**config.mk**
```make
export PLATFORM = asap7
export DESIGN_NAME = audio_dac_serializer
export DESIGN_NICKNAME = d
export VERILOG_FILES = /design/src/rtl/audio_dac_serializer.sv
export SDC_FILE = /design/constraint.sdc
export NUM_CORES = 1
export LEC_CHECK = 0
export ABC_AREA = 1
export BUFFER_PORTS_ARGS = -buffer_cell BUFx2_ASAP7_75t_R
export CAP_MARGIN = 20
export CORE_MARGIN = 2
export CORE_UTILIZATION = 60
export CORNER = BC
export DETAILED_ROUTE_END_ITERATION = 12
export GPL_TIMING_DRIVEN = 1
export PLACE_DENSITY = 0.8
export SLEW_MARGIN = 10
export SYNTH_ARGS = -nofsm -noshare
export SYNTH_HDL_FRONTEND = slang
export SYNTH_SLANG_ARGS = --single-unit
```
**constraint.sdc**
```tcl
# times in ps, capacitances in fF
create_clock -name CLOCK_50 -period 240 [get_ports CLOCK_50]
set_clock_uncertainty 5 [all_clocks]
set_input_delay 36 -clock CLOCK_50 [delete_from_list [all_inputs] [get_ports CLOCK_50]]
set_output_delay 36 -clock CLOCK_50 [all_outputs]
set_load 0.5 [all_outputs]
```
**src/rtl/audio_dac_serializer.sv**
```systemverilog
// audio_dac_serializer: stereo sample FIFO in the CLOCK_50 domain, drained one
// pair per LR frame onto AUD_DACDAT in left-justified format. The WM8731 is
// the bit-clock and LR-clock master, so AUD_BCLK / AUD_DACLRCK are
// synchronized and edge-detected here, and every action happens on CLOCK_50.
//
// Handshake: write/write_ready follow valid/ready rules. A pair transfers on
// any rising CLOCK_50 edge where write && write_ready. write_ready depends
// only on registered state and never on write. A write while write_ready=0
// is simply not taken, and the source may hold or drop it.
module audio_dac_serializer #(
  parameter int DATA_WIDTH  = 24,
  parameter int FIFO_DEPTH  = 4,
  parameter int SYNC_STAGES = 2
) (
  input  logic                          CLOCK_50,
  input  logic                          reset,
  input  logic                          write,
  input  logic [DATA_WIDTH-1:0]         writedata_left,
  input  logic [DATA_WIDTH-1:0]         writedata_right,
  output logic                          write_ready,
  input  logic                          clear_underflow,
  input  logic                          AUD_BCLK,
  input  logic                          AUD_DACLRCK,
  output logic                          AUD_DACDAT,
  output logic [$clog2(FIFO_DEPTH):0]   fifo_count,
  output logic                          underflow
);

  localparam int PTR_W  = $clog2(FIFO_DEPTH);
  localparam int CNT_W  = $clog2(FIFO_DEPTH) + 1;
  localparam int BIT_W  = $clog2(DATA_WIDTH + 1);
  localparam int PAIR_W = 2 * DATA_WIDTH;

  // Synchronizers, edge registers and the arming shift register
  logic [SYNC_STAGES-1:0] bclk_sync;
  logic [SYNC_STAGES-1:0] lrck_sync;
  logic                   bclk_prev;
  logic                   lrck_prev;
  logic [SYNC_STAGES:0]   arm_sh;
  logic                   armed;
  logic                   bclk_s;
  logic                   lrck_s;
  logic                   bclk_fall;
  logic                   lrck_rise;
  logic                   lrck_fall;

  // FIFO storage and pointers
  logic [PAIR_W-1:0]      mem [FIFO_DEPTH];
  logic [PTR_W-1:0]       wr_ptr;
  logic [PTR_W-1:0]       rd_ptr;
  logic [PAIR_W-1:0]      rd_data;
  logic                   push;
  logic                   pop;

  // Serializer state and its next values
  logic [DATA_WIDTH-1:0]  shift_reg;
  logic [DATA_WIDTH-1:0]  hold_reg;
  logic [BIT_W-1:0]       bit_cnt;
  logic [DATA_WIDTH-1:0]  shift_next;
  logic [DATA_WIDTH-1:0]  hold_next;
  logic [BIT_W-1:0]       bit_next;
  logic                   underflow_set;
  logic                   underflow_next;

  // Synchronize both codec clocks, keep one previous sample, and count the
  // cycles since reset release so edges are trusted only once the whole
  // chain holds real pin values.
  always_ff @(posedge CLOCK_50 or posedge reset) begin
    if (reset) begin
      bclk_sync <= '0;
      lrck_sync <= '0;
      bclk_prev <= 1'b0;
      lrck_prev <= 1'b0;
      arm_sh    <= '0;
    end else begin
      bclk_sync[0] <= AUD_BCLK;
      lrck_sync[0] <= AUD_DACLRCK;
      for (int i = 1; i < SYNC_STAGES; i++) begin
        bclk_sync[i] <= bclk_sync[i-1];
        lrck_sync[i] <= lrck_sync[i-1];
      end
      bclk_prev <= bclk_s;
      lrck_prev <= lrck_s;
      arm_sh[0] <= 1'b1;
      for (int i = 1; i <= SYNC_STAGES; i++) begin
        arm_sh[i] <= arm_sh[i-1];
      end
    end
  end

  assign bclk_s    = bclk_sync[SYNC_STAGES-1];
  assign lrck_s    = lrck_sync[SYNC_STAGES-1];
  assign armed     = arm_sh[SYNC_STAGES];
  assign bclk_fall = armed & ~bclk_s &  bclk_prev;
  assign lrck_rise = armed &  lrck_s & ~lrck_prev;
  assign lrck_fall = armed & ~lrck_s &  lrck_prev;

  assign write_ready = (fifo_count < CNT_W'(FIFO_DEPTH));
  assign push        = write & write_ready;
  assign rd_data     = mem[rd_ptr];

  // FIFO storage: the data is written on the push cycle. It is not reset,
  // because clearing the pointers and the count already discards it.
  always_ff @(posedge CLOCK_50) begin
    if (push) begin
      mem[wr_ptr] <= {writedata_left, writedata_right};
    end
  end

  // FIFO pointers and occupancy. The pointers wrap naturally because the
  // depth is a power of two.
  always_ff @(posedge CLOCK_50 or posedge reset) begin
    if (reset) begin
      wr_ptr     <= '0;
      rd_ptr     <= '0;
      fifo_count <= '0;
    end else begin
      if (push) wr_ptr <= wr_ptr + PTR_W'(1);
      if (pop)  rd_ptr <= rd_ptr + PTR_W'(1);
      case ({push, pop})
        2'b10:   fifo_count <= fifo_count + CNT_W'(1);
        2'b01:   fifo_count <= fifo_count - CNT_W'(1);
        default: fifo_count <= fifo_count;
      endcase
    end
  end

  // Frame sequencing. An LR rise loads left, or zeros on an empty FIFO. An
  // LR fall loads right. Otherwise a BCLK fall shifts. Any LR edge overrides
  // a coincident BCLK fall, so the new word's MSB is not skipped.
  always_comb begin
    shift_next    = shift_reg;
    hold_next     = hold_reg;
    bit_next      = bit_cnt;
    pop           = 1'b0;
    underflow_set = 1'b0;
    if (lrck_rise) begin
      bit_next = '0;
      if (fifo_count != '0) begin
        pop        = 1'b1;
        shift_next = rd_data[PAIR_W-1:DATA_WIDTH];
        hold_next  = rd_data[DATA_WIDTH-1:0];
      end else begin
        shift_next    = '0;
        hold_next     = '0;
        underflow_set = 1'b1;
      end
    end else if (lrck_fall) begin
      shift_next = hold_reg;
      bit_next   = '0;
    end else if (bclk_fall) begin
      if (bit_cnt < BIT_W'(DATA_WIDTH - 1)) begin
        shift_next = shift_reg << 1;
        bit_next   = bit_cnt + BIT_W'(1);
      end else begin
        shift_next = '0;
      end
    end
  end

  // Sticky underflow: a new empty-frame event beats a simultaneous clear
  always_comb begin
    underflow_next = underflow;
    if (underflow_set) begin
      underflow_next = 1'b1;
    end else if (clear_underflow) begin
      underflow_next = 1'b0;
    end
  end

  // Serializer and flag registers
  always_ff @(posedge CLOCK_50 or posedge reset) begin
    if (reset) begin
      shift_reg <= '0;
      hold_reg  <= '0;
      bit_cnt   <= '0;
      underflow <= 1'b0;
    end else begin
      shift_reg <= shift_next;
      hold_reg  <= hold_next;
      bit_cnt   <= bit_next;
      underflow <= underflow_next;
    end
  end

  // The shift register MSB is already a flop output, so the pin is glitch-free
  assign AUD_DACDAT = shift_reg[DATA_WIDTH-1];

endmodule
```
**Yosys cells after proc, flatten, opt, wreduce, memory -nomap -nowiden**

Memories as Yosys holds them, arrays and structs flattened.
Index checks and enable logic that the tools add are counted.

- RAM bits: 192
- Bits of input ports: 54
- Memories: 1
- Word-level logic and storage cells: 57
- Output and inout bits: 6
- Register bits: 70

Memories:

| name | depth | bits a word | rd ports | clocked after Yosys merged registers in | write ports | line | source |
|---|---|---|---|---|---|---|---|
| mem | 4 | 48 | 1 | 0 | 1 | 48 | `logic [PAIR_W-1:0] mem [FIFO_DEPTH];` |

- Mux-type cells: 19
- Magnitude comparators: 2
- Equal/unequal tests: 2
- Reductions and logical operators: 6
- Bitwise logic cells: 10
- Add/sub/neg operators: 5

Operator list:

| kind | number |
|---|---|
| $mux 24 | 6 |
| $mux 5 | 4 |
| $reduce_bool 3->1 | 3 |
| $mux 1 | 8 |
| $and 1x1->1 | 7 |
| $pmux 3 s2 | 1 |
| $add 5x1->5 const B | 1 |
| $lt 5x5->1 const B | 1 |
| $add 2x1->2 const B | 2 |
| $reduce_bool 2->1 | 2 |
| $add 3x1->3 const B | 1 |
| $lt 3x3->1 const B | 1 |
| $not 1->1 | 3 |
| $sub 3x1->3 const B | 1 |
| $eq 2x1->1 const B | 1 |
| $eq 2x2->1 const B | 1 |
| $reduce_and 2->1 | 1 |

**Logic depth before layout (Yosys ltp)**

Gate-level depths: netlist of the first run.

- Word-level depth: 6
- Gate-level depth with buffers: 9
- Mapped depth without buffers: 7

**Least setup slack after synthesis of the first run**

No wires, ideal clock.

- Path type: register -> register
- Start: reg fifo_count[2]
- End: mem mem[1][10] (netlist name)
- Path buffers: 2
- Library setup time: 15.1 ps
- Setup slack: 33.7 ps
- Required time: 219.9 ps
- Arrival: 186.2 ps
- Clock period less this slack: 206.3 ps
- Cell stages (with the launch flop): 7
- Path through: DFFASRHQNx1 > NAND2x2 > NOR2x2 > NAND2x1 > BUFx3 > BUFx2 > OA21x2

- Word-level cells in the longest chain between the ends: 4

Ends and longest elaborated chain:

| what | line | source |
|---|---|---|
| start: declaration | 25 | `output logic [$clog2(FIFO_DEPTH):0] fifo_count,` |
| start signal: assignment | 121 | `2'b10: fifo_count <= fifo_count + CNT_W'(1);` |
| start signal: assignment | 122 | `2'b01: fifo_count <= fifo_count - CNT_W'(1);` |
| start signal: assignment | 123 | `default: fifo_count <= fifo_count;` |
| $lt 3x3->1 | 98 | `assign write_ready = (fifo_count < CNT_W'(FIFO_DEPTH));` |
| $and 1x1->1 | 99 | `assign push = write & write_ready;` |
| $mux 1 | 105 | `if (push) begin` |
| $mux 1 (not written as such) | 106 | `mem[wr_ptr] <= {writedata_left, writedata_right};` |
| end: declaration | 48 |  |

No other way between the ends.

**Final worst setup path of the first run**

- Start: reg fifo_count[2]
- End: mem mem[1][4] (netlist name)

The elaborated chain is that of the path after synthesis.

==> flow_metrics.py, run 1 <==
metrics = {
    "status": {
        "status": "finished, final reports clean",
    },
    "detailed_routing": {
        "drtIter0Drc": 218,
        "highest_layer": "M5",
        "via_count": 12670,
        "drt_first_pass_iters": 4,
        "viasPerCell": 7.012,
        "wl_m4_um": 273,
        "dr_wl_m3_um": 1788,
        "wl_um": 3574,
        "drc": 0,
        "ant_nets": 0,
        "wl_m2_um": 1394,
        "wire_per_inst_um": 1.978,
    },
    "run": {
        "max_cap_viol_count": 0,
    },
    "floorplan": {
        "fp.dieArea_um2": 466.8,
        "rows": 64,
        "start_util_pct": 61.32,
        "io_pins": 60,
        "die_w_um": 21.61,
        "core_um2": 303.3,
        "die_y_um": 21.61,
    },
    "setup_path": {
        "critPathKind": "flop to flop",
        "crit_required_ps": 302,
        "r2r-start": "fifo_count[2]",
        "rrSetupSlack_ps": 2,
        "r2r_end": "mem[1][4]",
        "cp_data_arrival_time_ps": 300,
        "crit_fanout": 52,
        "critical_path.endpoint_type": "flop",
        "start_kind": "flop",
        "rr_worst_depth": 6,
    },
    "pwr": {
        "finalPower_mw": 8.666,
        "p_leak_nw": 123.1,
        "vdd_drop_max_mv": 9.620,
        "powerDensity_mw_per_mm2": 39580,
    },
    "global_route": {
        "globalRoute.totalOverflow": 0,
        "grt_pass1_vias": 11820,
        "track_usage_pct": 9.386,
        "grt_pass1_wl_um": 5851,
        "grt_max_degree": 81,
    },
    "hold_path": {
        "hold_class": "input pin to flop",
        "hp-start": "writedata_right[14]",
        "holdPathEnd": "mem[2][14]",
        "min_path_cells": 5,
    },
    "clocking": {
        "cts_resized": 0,
        "cts_buffer_depth": 3,
        "numCtsBuffers": 30,
        "cts.sinks": 262,
        "cts.root.buffer_cell": "BUFx4",
        "cts_tree": "built",
        "clk_latency_ps": 79,
        "cts_max_level": 1,
        "path_clk_slew_ps": 12,
    },
    "layout": {
        "n_fill_cell": 1469,
        "fin_cells": 1807,
        "areaGrowthSynthToFinish_pct": 17.73,
        "drive_gt1_share_pct": 36.15,
        "finalNetCount": 1709,
        "num_antenna_cells": 0,
        "largest_register_ffs": 192,
    },
    "yosys": {
        "synth_area_um2": 186.0,
        "synthDistinctLibCells": 27,
        "synth.avg_cell_area_um2": 0.1398,
        "synth-seq-cells": 262,
        "yosysWarnings": 1,
        "yosys_most_used_dff": "DFFHQNx1",
        "synthCells": 1330,
        "synth_commonest_cells": "NAND2x1 (234), DFFHQNx1 (192), OA21x2 (187)",
        "synth_top_cell_by_area": "DFFHQNx1",
        "yosysTopAreaCellShare_pct": 30.11,
        "yosys-top-cells-area": "DFFHQNx1 (30%), DFFASRHQNx1 (14%), NAND2x1 (11%)",
        "synth-seq-area-share_pct": 44.37,
        "synth_most_common_cell": "NAND2x1",
        "synthArstFlopShare_pct": 26.72,
    },
    "place": {
        "portBuffers": 59,
        "hpwl_um": 2342,
        "place_inst": 1536,
        "globalplace.congestion": 0.5447,
    },
    "sta": {
        "rsz0062_at_grt": "no",
        "holdWs_ps": 6.596,
        "setup_viol": 0,
        "fmax_mhz": 4197,
        "relSlewSlack_pct": 49.61,
        "final.setup.tns_ps": 0,
        "report.final.slew_viol_count": 0,
        "layout_min_cycle_time_ps": 238.2,
        "period_share_pct": 99.27,
        "hold_viol_final": 0,
        "worst_slew_pin_slew_ps": 161.2,
    },
}
final cells by class:
| type | count | area [µm²] | area share (%) |
|---|---|---|---|
| repair buffers | 317 | 25.46 | 11.63 |
| inverters | 81 | 3.674 | 1.678 |
| clock buffers | 52 | 7.188 | 3.283 |
| flip-flops and latches | 262 | 82.52 | 37.69 |
| tie cells | 71 | 3.106 | 1.418 |
| multi-input cells | 892 | 92.76 | 42.37 |
| clock inverters | 4 | 0.5103 | 0.2331 |
| well taps | 128 | 3.732 | 1.705 |
worst max path at each step:
| stage | slack [ps] | end | from | cells after the start |
|---|---|---|---|---|
| after detailed placement | 19 | fifo_count[0] | arm_sh[2] | 6 |
| after CTS | 13 | mem[1][4] | fifo_count[2] | 6 |
| after global placement | 19 | fifo_count[0] | arm_sh[2] | 6 |
| after global routing | 0.2 | mem[1][4] | fifo_count[2] | 6 |
| after floorplan | 34 | mem[1][10] | fifo_count[2] | 6 |
| final | 2 | mem[1][4] | fifo_count[2] | 6 |
placed cells by master, fill, tap and decap left out, drive strengths merged:
cell	synthesis	layout
BUF	94	369
NAND2	236	236
DFFHQN	192	192
OA21	187	187
AOI21	124	124
OAI21	104	104
NOR2	86	86
INV	81	84
TIEHI	1	71
DFFASRHQN	70	70
AO21	58	58
NAND3	50	50
AND2	24	24
AND3	8	8
XOR2	7	7
NOR3	4	4
AND4	1	1
OAI22	1	1
XNOR2	1	1
AOI211	1	1
CKINVDC	0	1
worst max-delay path, stage by stage (launching register included):
cell and delay, ps:
DFFASRHQNx1 53, NAND2x2 25, NOR2x2 25, NAND2x2 19, BUFx24 23, OA21x2 28, BUFx2 13
what timing repair did:
action,4_1_cts,5_1_grt
endpoints found under the hold margin,215,8
setup endpoints to repair,0,2
setup buffers,0,2
hold buffers,212,1
per-stage QoR:
stage                     utilization [%]  worst slack (ps)  cell area, µm²
after floorplan                         -             33.74           189.0
after global placement              64.48             18.95           195.5
after detailed placement            64.48             18.63           195.5
after CTS                           72.12             12.78           218.7
after global routing                72.20            0.1735           218.9
final                               72.20             1.753           218.9
kinds of logic (layout without fill, tap and decap cells):
group,count (synthesis),count (layout),synth area share (%)
buf+inv,175,454,5.849
xor+xnor,8,8,0.6899
simple gates,409,409,21.60
other cells,1,71,0.02352
flops,262,262,44.37
compound gates,475,475,27.46
metal layers:
layer / vias to the layer above / GRT usage (%)
M1: 4954 / -
M4: 84 / 1.955
M3: 588 / 19.35
M5: 0 / 2.003
M2: 7044 / 22.20
M7: - / 0
M6: 0 / 0
power by group:
| part | leakage (nW) | internal, mW | switching [mW] |
|---|---|---|---|
| logic | 81.6 | 1.90 | 1.95 |
| registers | 35.5 | 2.90 | 0.598 |
| clock network | 6.08 | 0.734 | 0.590 |
(Power assumes the default switching activity.)
==> run 2: changes to the inputs <==
Settings changed: CORE_UTILIZATION 60 to 62, PLACE_DENSITY 0.8 to 0.82.
==> flow_metrics.py, run 2 (same netlist as run 1, synthesis figures left out) <==
metrics = {
    "setup_path": {
        "r2r-start": "wr_ptr[1]",
        "crit_required_ps": 303,
        "crit_fanout": 66,
        "slowest_delay_ps": 56,
        "critPathKind": "flop to flop",
        "cp_data_arrival_time_ps": 304,
        "crit_slowest_cell": "DFFASRHQNx1",
        "crit_path_end": "mem[2][7]",
        "critical_path.endpoint_type": "flop",
        "rr_worst_depth": 6,
        "path_cells": "INVx1 -> NAND2x2 -> BUFx24 -> NAND2x1 -> OA21x2 -> BUFx2",
        "r2r_end": "mem[2][7]",
        "rrSetupSlack_ps": -0.8,
        "start_kind": "flop",
        "critPathLaunch": "wr_ptr[1]",
    },
    "layout": {
        "layout_common_cells": "BUFx2 (282), NAND2x1 (230), DFFHQNx1 (192), OA21x2 (187), AOI21x1 (124)",
        "num_antenna_cells": 0,
        "layout_commonest_cell": "BUFx2",
        "drive_gt1_share_pct": 36.21,
        "largest_register_ffs": 192,
        "finalNetCount": 1710,
        "final_area_um2": 219.7,
        "areaGrowthSynthToFinish_pct": 18.14,
    },
    "detailed_routing": {
        "drtIter0Drc": 231,
        "via_count": 12740,
        "drt_first_pass_iters": 3,
        "ant_nets": 0,
        "wl_um": 3669,
        "viasPerCell": 7.057,
        "drc": 0,
        "wire_per_inst_um": 2.033,
    },
    "clocking": {
        "cts.sinks": 262,
        "numCtsBuffers": 30,
        "cts_tree": "built",
        "cts_max_level": 1,
        "post-cts-setup-buffers": 0,
        "path_clk_slew_ps": 13,
        "cts.root.buffer_cell": "BUFx4",
        "cts_buffer_depth": 3,
        "clk_latency_ps": 77,
    },
    "place": {
        "globalplace.congestion": 0.5482,
        "place_area_um2": 195.8,
        "hpwl_um": 2368,
        "portBuffers": 59,
    },
    "pwr": {
        "sw_frac_of_total_pct": 35.89,
        "clockPowerShare_pct": 16.8,
        "pwr-share-comb_pct": 43.4,
        "switchingPower_mw": 3.171,
        "p_leak_nw": 124.7,
        "vdd_drop_max_mv": 20.11,
        "powerDensity_mw_per_mm2": 40200,
        "pwr-share-seq_pct": 39.8,
        "finalPower_mw": 8.833,
        "cellInternalPower_mw": 5.663,
    },
    "floorplan": {
        "rows": 63,
        "io_pins": 60,
        "core_um2": 293.0,
        "fp.dieArea_um2": 454.5,
        "die_w_um": 21.32,
        "die_y_um": 21.32,
        "start_util_pct": 63.47,
    },
    "sta": {
        "hold_viol_final": 0,
        "report.final.slew_viol_count": 0,
        "setup_viol": 1,
        "period_share_pct": 100.3,
        "fmax_mhz": 4153,
        "rsz0062_at_grt": "no",
        "relSlewSlack_pct": 55.87,
        "layout_min_cycle_time_ps": 240.8,
        "setup_slack_ps": -0.8033,
        "worst_slew_pin_slew_ps": 141.2,
    },
    "global_route": {
        "grt_pass1_vias": 11980,
        "grt_max_degree": 81,
        "grt_pass1_wl_um": 5942,
        "track_usage_pct": 9.703,
        "globalRoute.totalOverflow": 0,
    },
    "status": {
        "status": "finished, violations left",
        "violations": "negative setup slack",
    },
    "hold_path": {
        "hold_class": "input pin to flop",
    },
    "run": {
        "max_cap_viol_count": 0,
    },
}
## run 2: cell types whose count changed in the layout (fill, tap and decap cells not counted), moves of 2 or more
cell,delta
BUFx24,+2
INVx2,-2
BUFx4,-2
BUFx3,+4
BUFx12,+2
## run 2: critical path: cells and delay by family (launching register included)
family | cells | cell delay [ps]
AO/OA/AOI/OAI | 1 | 18
AND/OR/NAND/NOR | 2 | 37
buffers and inverters | 3 | 81
flip-flops | 1 | 56
## run 2: through the flow
stage	setup TNS [ps]	utilization, %	instances	hold slack, ps	setup WS, ps
5_1_grt	0	74.98	1805	2.727	6.877
3_3_place_gp	0	66.82	1538	26.09	34.58
2_1_floorplan	0	-	1400	21.03	33.74
6_report	-0.8033	74.98	1805	6.134	-0.8033
3_5_place_dp	0	66.82	1538	26.54	30.89
4_1_cts	0	74.93	1803	0.2934	17.64
## run 2: power by group through the flow
stage / clock network, mW / logic (mW) / registers (mW)
global placement: 0 / 3.53 / 3.55
finish: 1.48 / 3.84 / 3.52
CTS: 1.48 / 3.80 / 3.51
floorplan: 0 / 3.23 / 3.48
global route: 1.53 / 4.00 / 3.55
detailed placement: 0 / 3.57 / 3.55
## run 2: how the worst min path moves through the flow
| stage | depth (start not counted) | to | startpoint | slack, ps |
|---|---|---|---|---|
| after global routing | 6 | underflow | clear_underflow | 3 |
| after floorplan | 0 | bclk_sync[0] | AUD_BCLK | 21 |
| after detailed placement | 1 | arm_sh[2] | arm_sh[1] | 27 |
| after CTS | 5 | lrck_sync[0] | AUD_DACLRCK | 0.3 |
| final | 6 | underflow | clear_underflow | 6 |
| after global placement | 1 | arm_sh[1] | arm_sh[0] | 26 |
## run 2: timing repair
action / in CTS / in global routing
hold endpoints to repair: 222 / 2
gates resized for setup: 0 / 0
hold buffers: 210 / 2
## run 2: area by class of cell
class                      count  area [µm²]
clock buffer                  55       8.471
fill                        1379       73.31
inverter                      81       3.674
multi-input combinational    892       92.76
sequential                   262       82.52
tap                          126       3.674
tie                           71       3.106
timing repair buffer         318       25.50
## run 2: per-layer routing
layer | wire [µm] | GRT usage [%]
M2 | 1314 | 22.13
M6 | 0 | 0
M7 | 0 | 0
M5 | 96 | 1.772
M3 | 1928 | 21.08
M4 | 329 | 1.851
==> run 3: changes to the inputs <==
Settings changed: ABC_AREA 1 to default, CORE_ASPECT_RATIO from default to 1.4, PLACE_DENSITY 0.82 to 0.94.
==> flow_metrics.py, run 3 <==
metrics = {
    "layout": {
        "finalNetCount": 1689,
        "drive_gt1_share_pct": 36.47,
        "multi_input_area_um2": 81.91,
        "register_area_um2": 82.52,
        "layout_commonest_cell": "BUFx2",
        "largest_register_ffs": 192,
        "fin_cells": 1804,
        "num_antenna_cells": 0,
        "n_fill_cell": 1098,
        "areaGrowthSynthToFinish_pct": 16.70,
        "layout_common_cells": "BUFx2 (277), DFFHQNx1 (192), NOR2x1 (170), AO21x1 (170), NAND2x1 (147)",
    },
    "sta": {
        "relSlewSlack_pct": 48.22,
        "setup_slack_ps": -3.001,
        "hold_viol_final": 0,
        "rsz0062_at_grt": "no",
        "period_share_pct": 101.3,
        "layout_min_cycle_time_ps": 243.0,
        "holdWs_ps": 2.955,
        "fmax_mhz": 4115,
        "setup_viol": 8,
        "worst_slew_pin_slew_ps": 165.7,
        "report.final.slew_viol_count": 0,
    },
    "floorplan": {
        "rows": 74,
        "core_um2": 285.9,
        "io_pins": 60,
        "start_util_pct": 62.93,
        "fp.dieArea_um2": 444.4,
        "die_w_um": 18.40,
        "die_y_um": 24.16,
    },
    "clocking": {
        "cts_resized": 0,
        "postCtsHoldBufs": 207,
        "cts.root.buffer_cell": "BUFx4",
        "post-cts-setup-buffers": 0,
        "cts_max_level": 1,
        "cts_tree": "built",
        "clk_latency_ps": 76,
        "path_clk_slew_ps": 12,
        "cts.sinks": 262,
        "cts_buffer_depth": 3,
        "numCtsBuffers": 28,
    },
    "hold_path": {
        "hp-start": "AUD_BCLK",
        "hold_class": "input pin to flop",
    },
    "place": {
        "place_inst": 1545,
        "hpwl_um": 2310,
        "portBuffers": 59,
        "globalplace.congestion": 0.5738,
    },
    "setup_path": {
        "crit_fanout": 80,
        "r2r-start": "rd_ptr[1]",
        "slowest_delay_ps": 53,
        "worst-path-buf-inv": 1,
        "path_cells": "BUFx24 -> NAND2x1 -> OA211x2 -> OA21x2 -> OA31x2",
        "cp_top_family": "compound AO/OA/AOI/OAI gates",
        "crit_required_ps": 294,
        "start_kind": "flop",
        "cp_data_arrival_time_ps": 297,
        "crit_slowest_cell": "DFFASRHQNx1",
        "critPathKind": "flop to flop",
        "critical_path.endpoint_type": "flop",
        "critPathLaunch": "rd_ptr[1]",
    },
    "yosys": {
        "synth_top_cell_by_area": "DFFHQNx1",
        "synth.avg_cell_area_um2": 0.1352,
        "yosys-top-cells-area": "DFFHQNx1 (31%), DFFASRHQNx1 (15%), AO21x1 (8.3%)",
        "synthCells": 1331,
        "synth_most_common_cell": "DFFHQNx1",
        "yosys_most_used_dff": "DFFHQNx1",
        "synth_area_um2": 179.9,
        "synth-seq-area-share_pct": 45.87,
        "synthArstFlopShare_pct": 26.72,
        "synthDistinctLibCells": 36,
        "synth_commonest_cells": "DFFHQNx1 (192), AO21x1 (170), NOR2x1 (170)",
        "yosysTopAreaCellShare_pct": 31.12,
        "synth-seq-cells": 262,
        "yosysWarnings": 1,
    },
    "status": {
        "violations": "negative setup slack",
        "status": "finished, violations left",
    },
    "pwr": {
        "sw_frac_of_total_pct": 33.72,
        "cellInternalPower_mw": 5.732,
        "finalPower_mw": 8.648,
        "powerDensity_mw_per_mm2": 41190,
        "vdd_drop_max_mv": 11.46,
        "clockPowerShare_pct": 15.1,
        "switchingPower_mw": 2.916,
        "pwr-share-comb_pct": 43.1,
        "pwr-share-seq_pct": 41.8,
        "p_leak_nw": 117.1,
    },
    "run": {
        "max_cap_viol_count": 0,
    },
    "detailed_routing": {
        "drt_first_pass_iters": 4,
        "ant_nets": 0,
        "wire_per_inst_um": 2.172,
        "drtIter0Drc": 423,
        "via_count": 13060,
        "viasPerCell": 7.237,
        "drc": 0,
        "wl_um": 3919,
    },
    "global_route": {
        "grt_pass1_wl_um": 6106,
        "grt_pass1_vias": 12030,
        "globalRoute.totalOverflow": 0,
        "track_usage_pct": 10.24,
        "grt_max_degree": 81,
    },
}
[run 3: cell types whose count changed after synthesis, sizes merged, moves of 59 or more]
cell	previous run	this run
NAND2	236	148
OA21	187	99
NOR2	86	170
OA211	0	96
AOI21	124	2
OAI21	104	27
INV	81	140
AO21	58	170
[run 3: final timing paths]
check | end | slack, ps | cells past startpoint
min in group asynchronous | bit_cnt[3] | 10 | 6
hold reg to reg | lrck_sync[1] | 26 | 1
hold / removal | bclk_sync[0] | 3 | 5
setup / recovery | shift_reg[18] | -3 | 5
setup reg to reg | shift_reg[18] | -3 | 5
max in group asynchronous | shift_reg[21] | 172 | 6
[run 3: power by group through the flow]
stage / Sequential [mW] / Clock, mW / Combinational [mW]
global placement: 3.62 / 0 / 3.30
finish: 3.62 / 1.31 / 3.72
floorplan: 3.57 / 0 / 3.08
global route: 3.65 / 1.36 / 3.85
detailed placement: 3.64 / 0 / 3.35
CTS: 3.59 / 1.29 / 3.62
[run 3: worst reg2reg max path, delay by kind of cell (launching register included)]
| kind | cells | stage delay [ps] |
|---|---|---|
| AOI/OAI and AO/OA | 3 | 60 |
| DFF | 1 | 53 |
| and+or+nand+nor | 1 | 82 |
| buffers and inverters | 1 | 28 |
[run 3: area by class of cell]
cell class / instances / area share, %
Timing Repair Buffer: 313 / 11.80
Tie cell: 71 / 1.479
Clock inverter: 2 / 0.06944
Sequential cell: 262 / 39.30
Inverter: 140 / 2.937
Multi-Input combinational cell: 819 / 39.01
Tap cell: 148 / 2.055
Clock buffer: 49 / 3.347
[run 3: metal layers]
layer,vias to the layer above,wire (µm),GRT usage [%]
M7,-,0,0
M6,0,0,0
M5,0,134,2.663
M4,95,406,1.592
M3,980,2195,23.97
M2,7029,1182,20.83
M1,4951,-,-
[run 3: metrics by stage]
step                area [µm²]  setup slack (ps)  utilization (%)  TNS (ps)
finish                   210.0            -3.001            73.44    -11.41
global route             210.0             7.632            73.44         0
global placement         187.6             26.37            65.62         0
CTS                      209.9             17.50            73.41         0
floorplan                183.0             52.26                -         0
detailed placement       187.6             23.09            65.62         0
[run 3: cells by family after synthesis]
family                    synth area share (%)
AOI/OAI and AO/OA                        25.52
xor gates and xnor gates                0.8104
buffers and inverters                    8.614
DFF                                      45.87
other                                  0.02431
and+or+nand+nor                          19.17
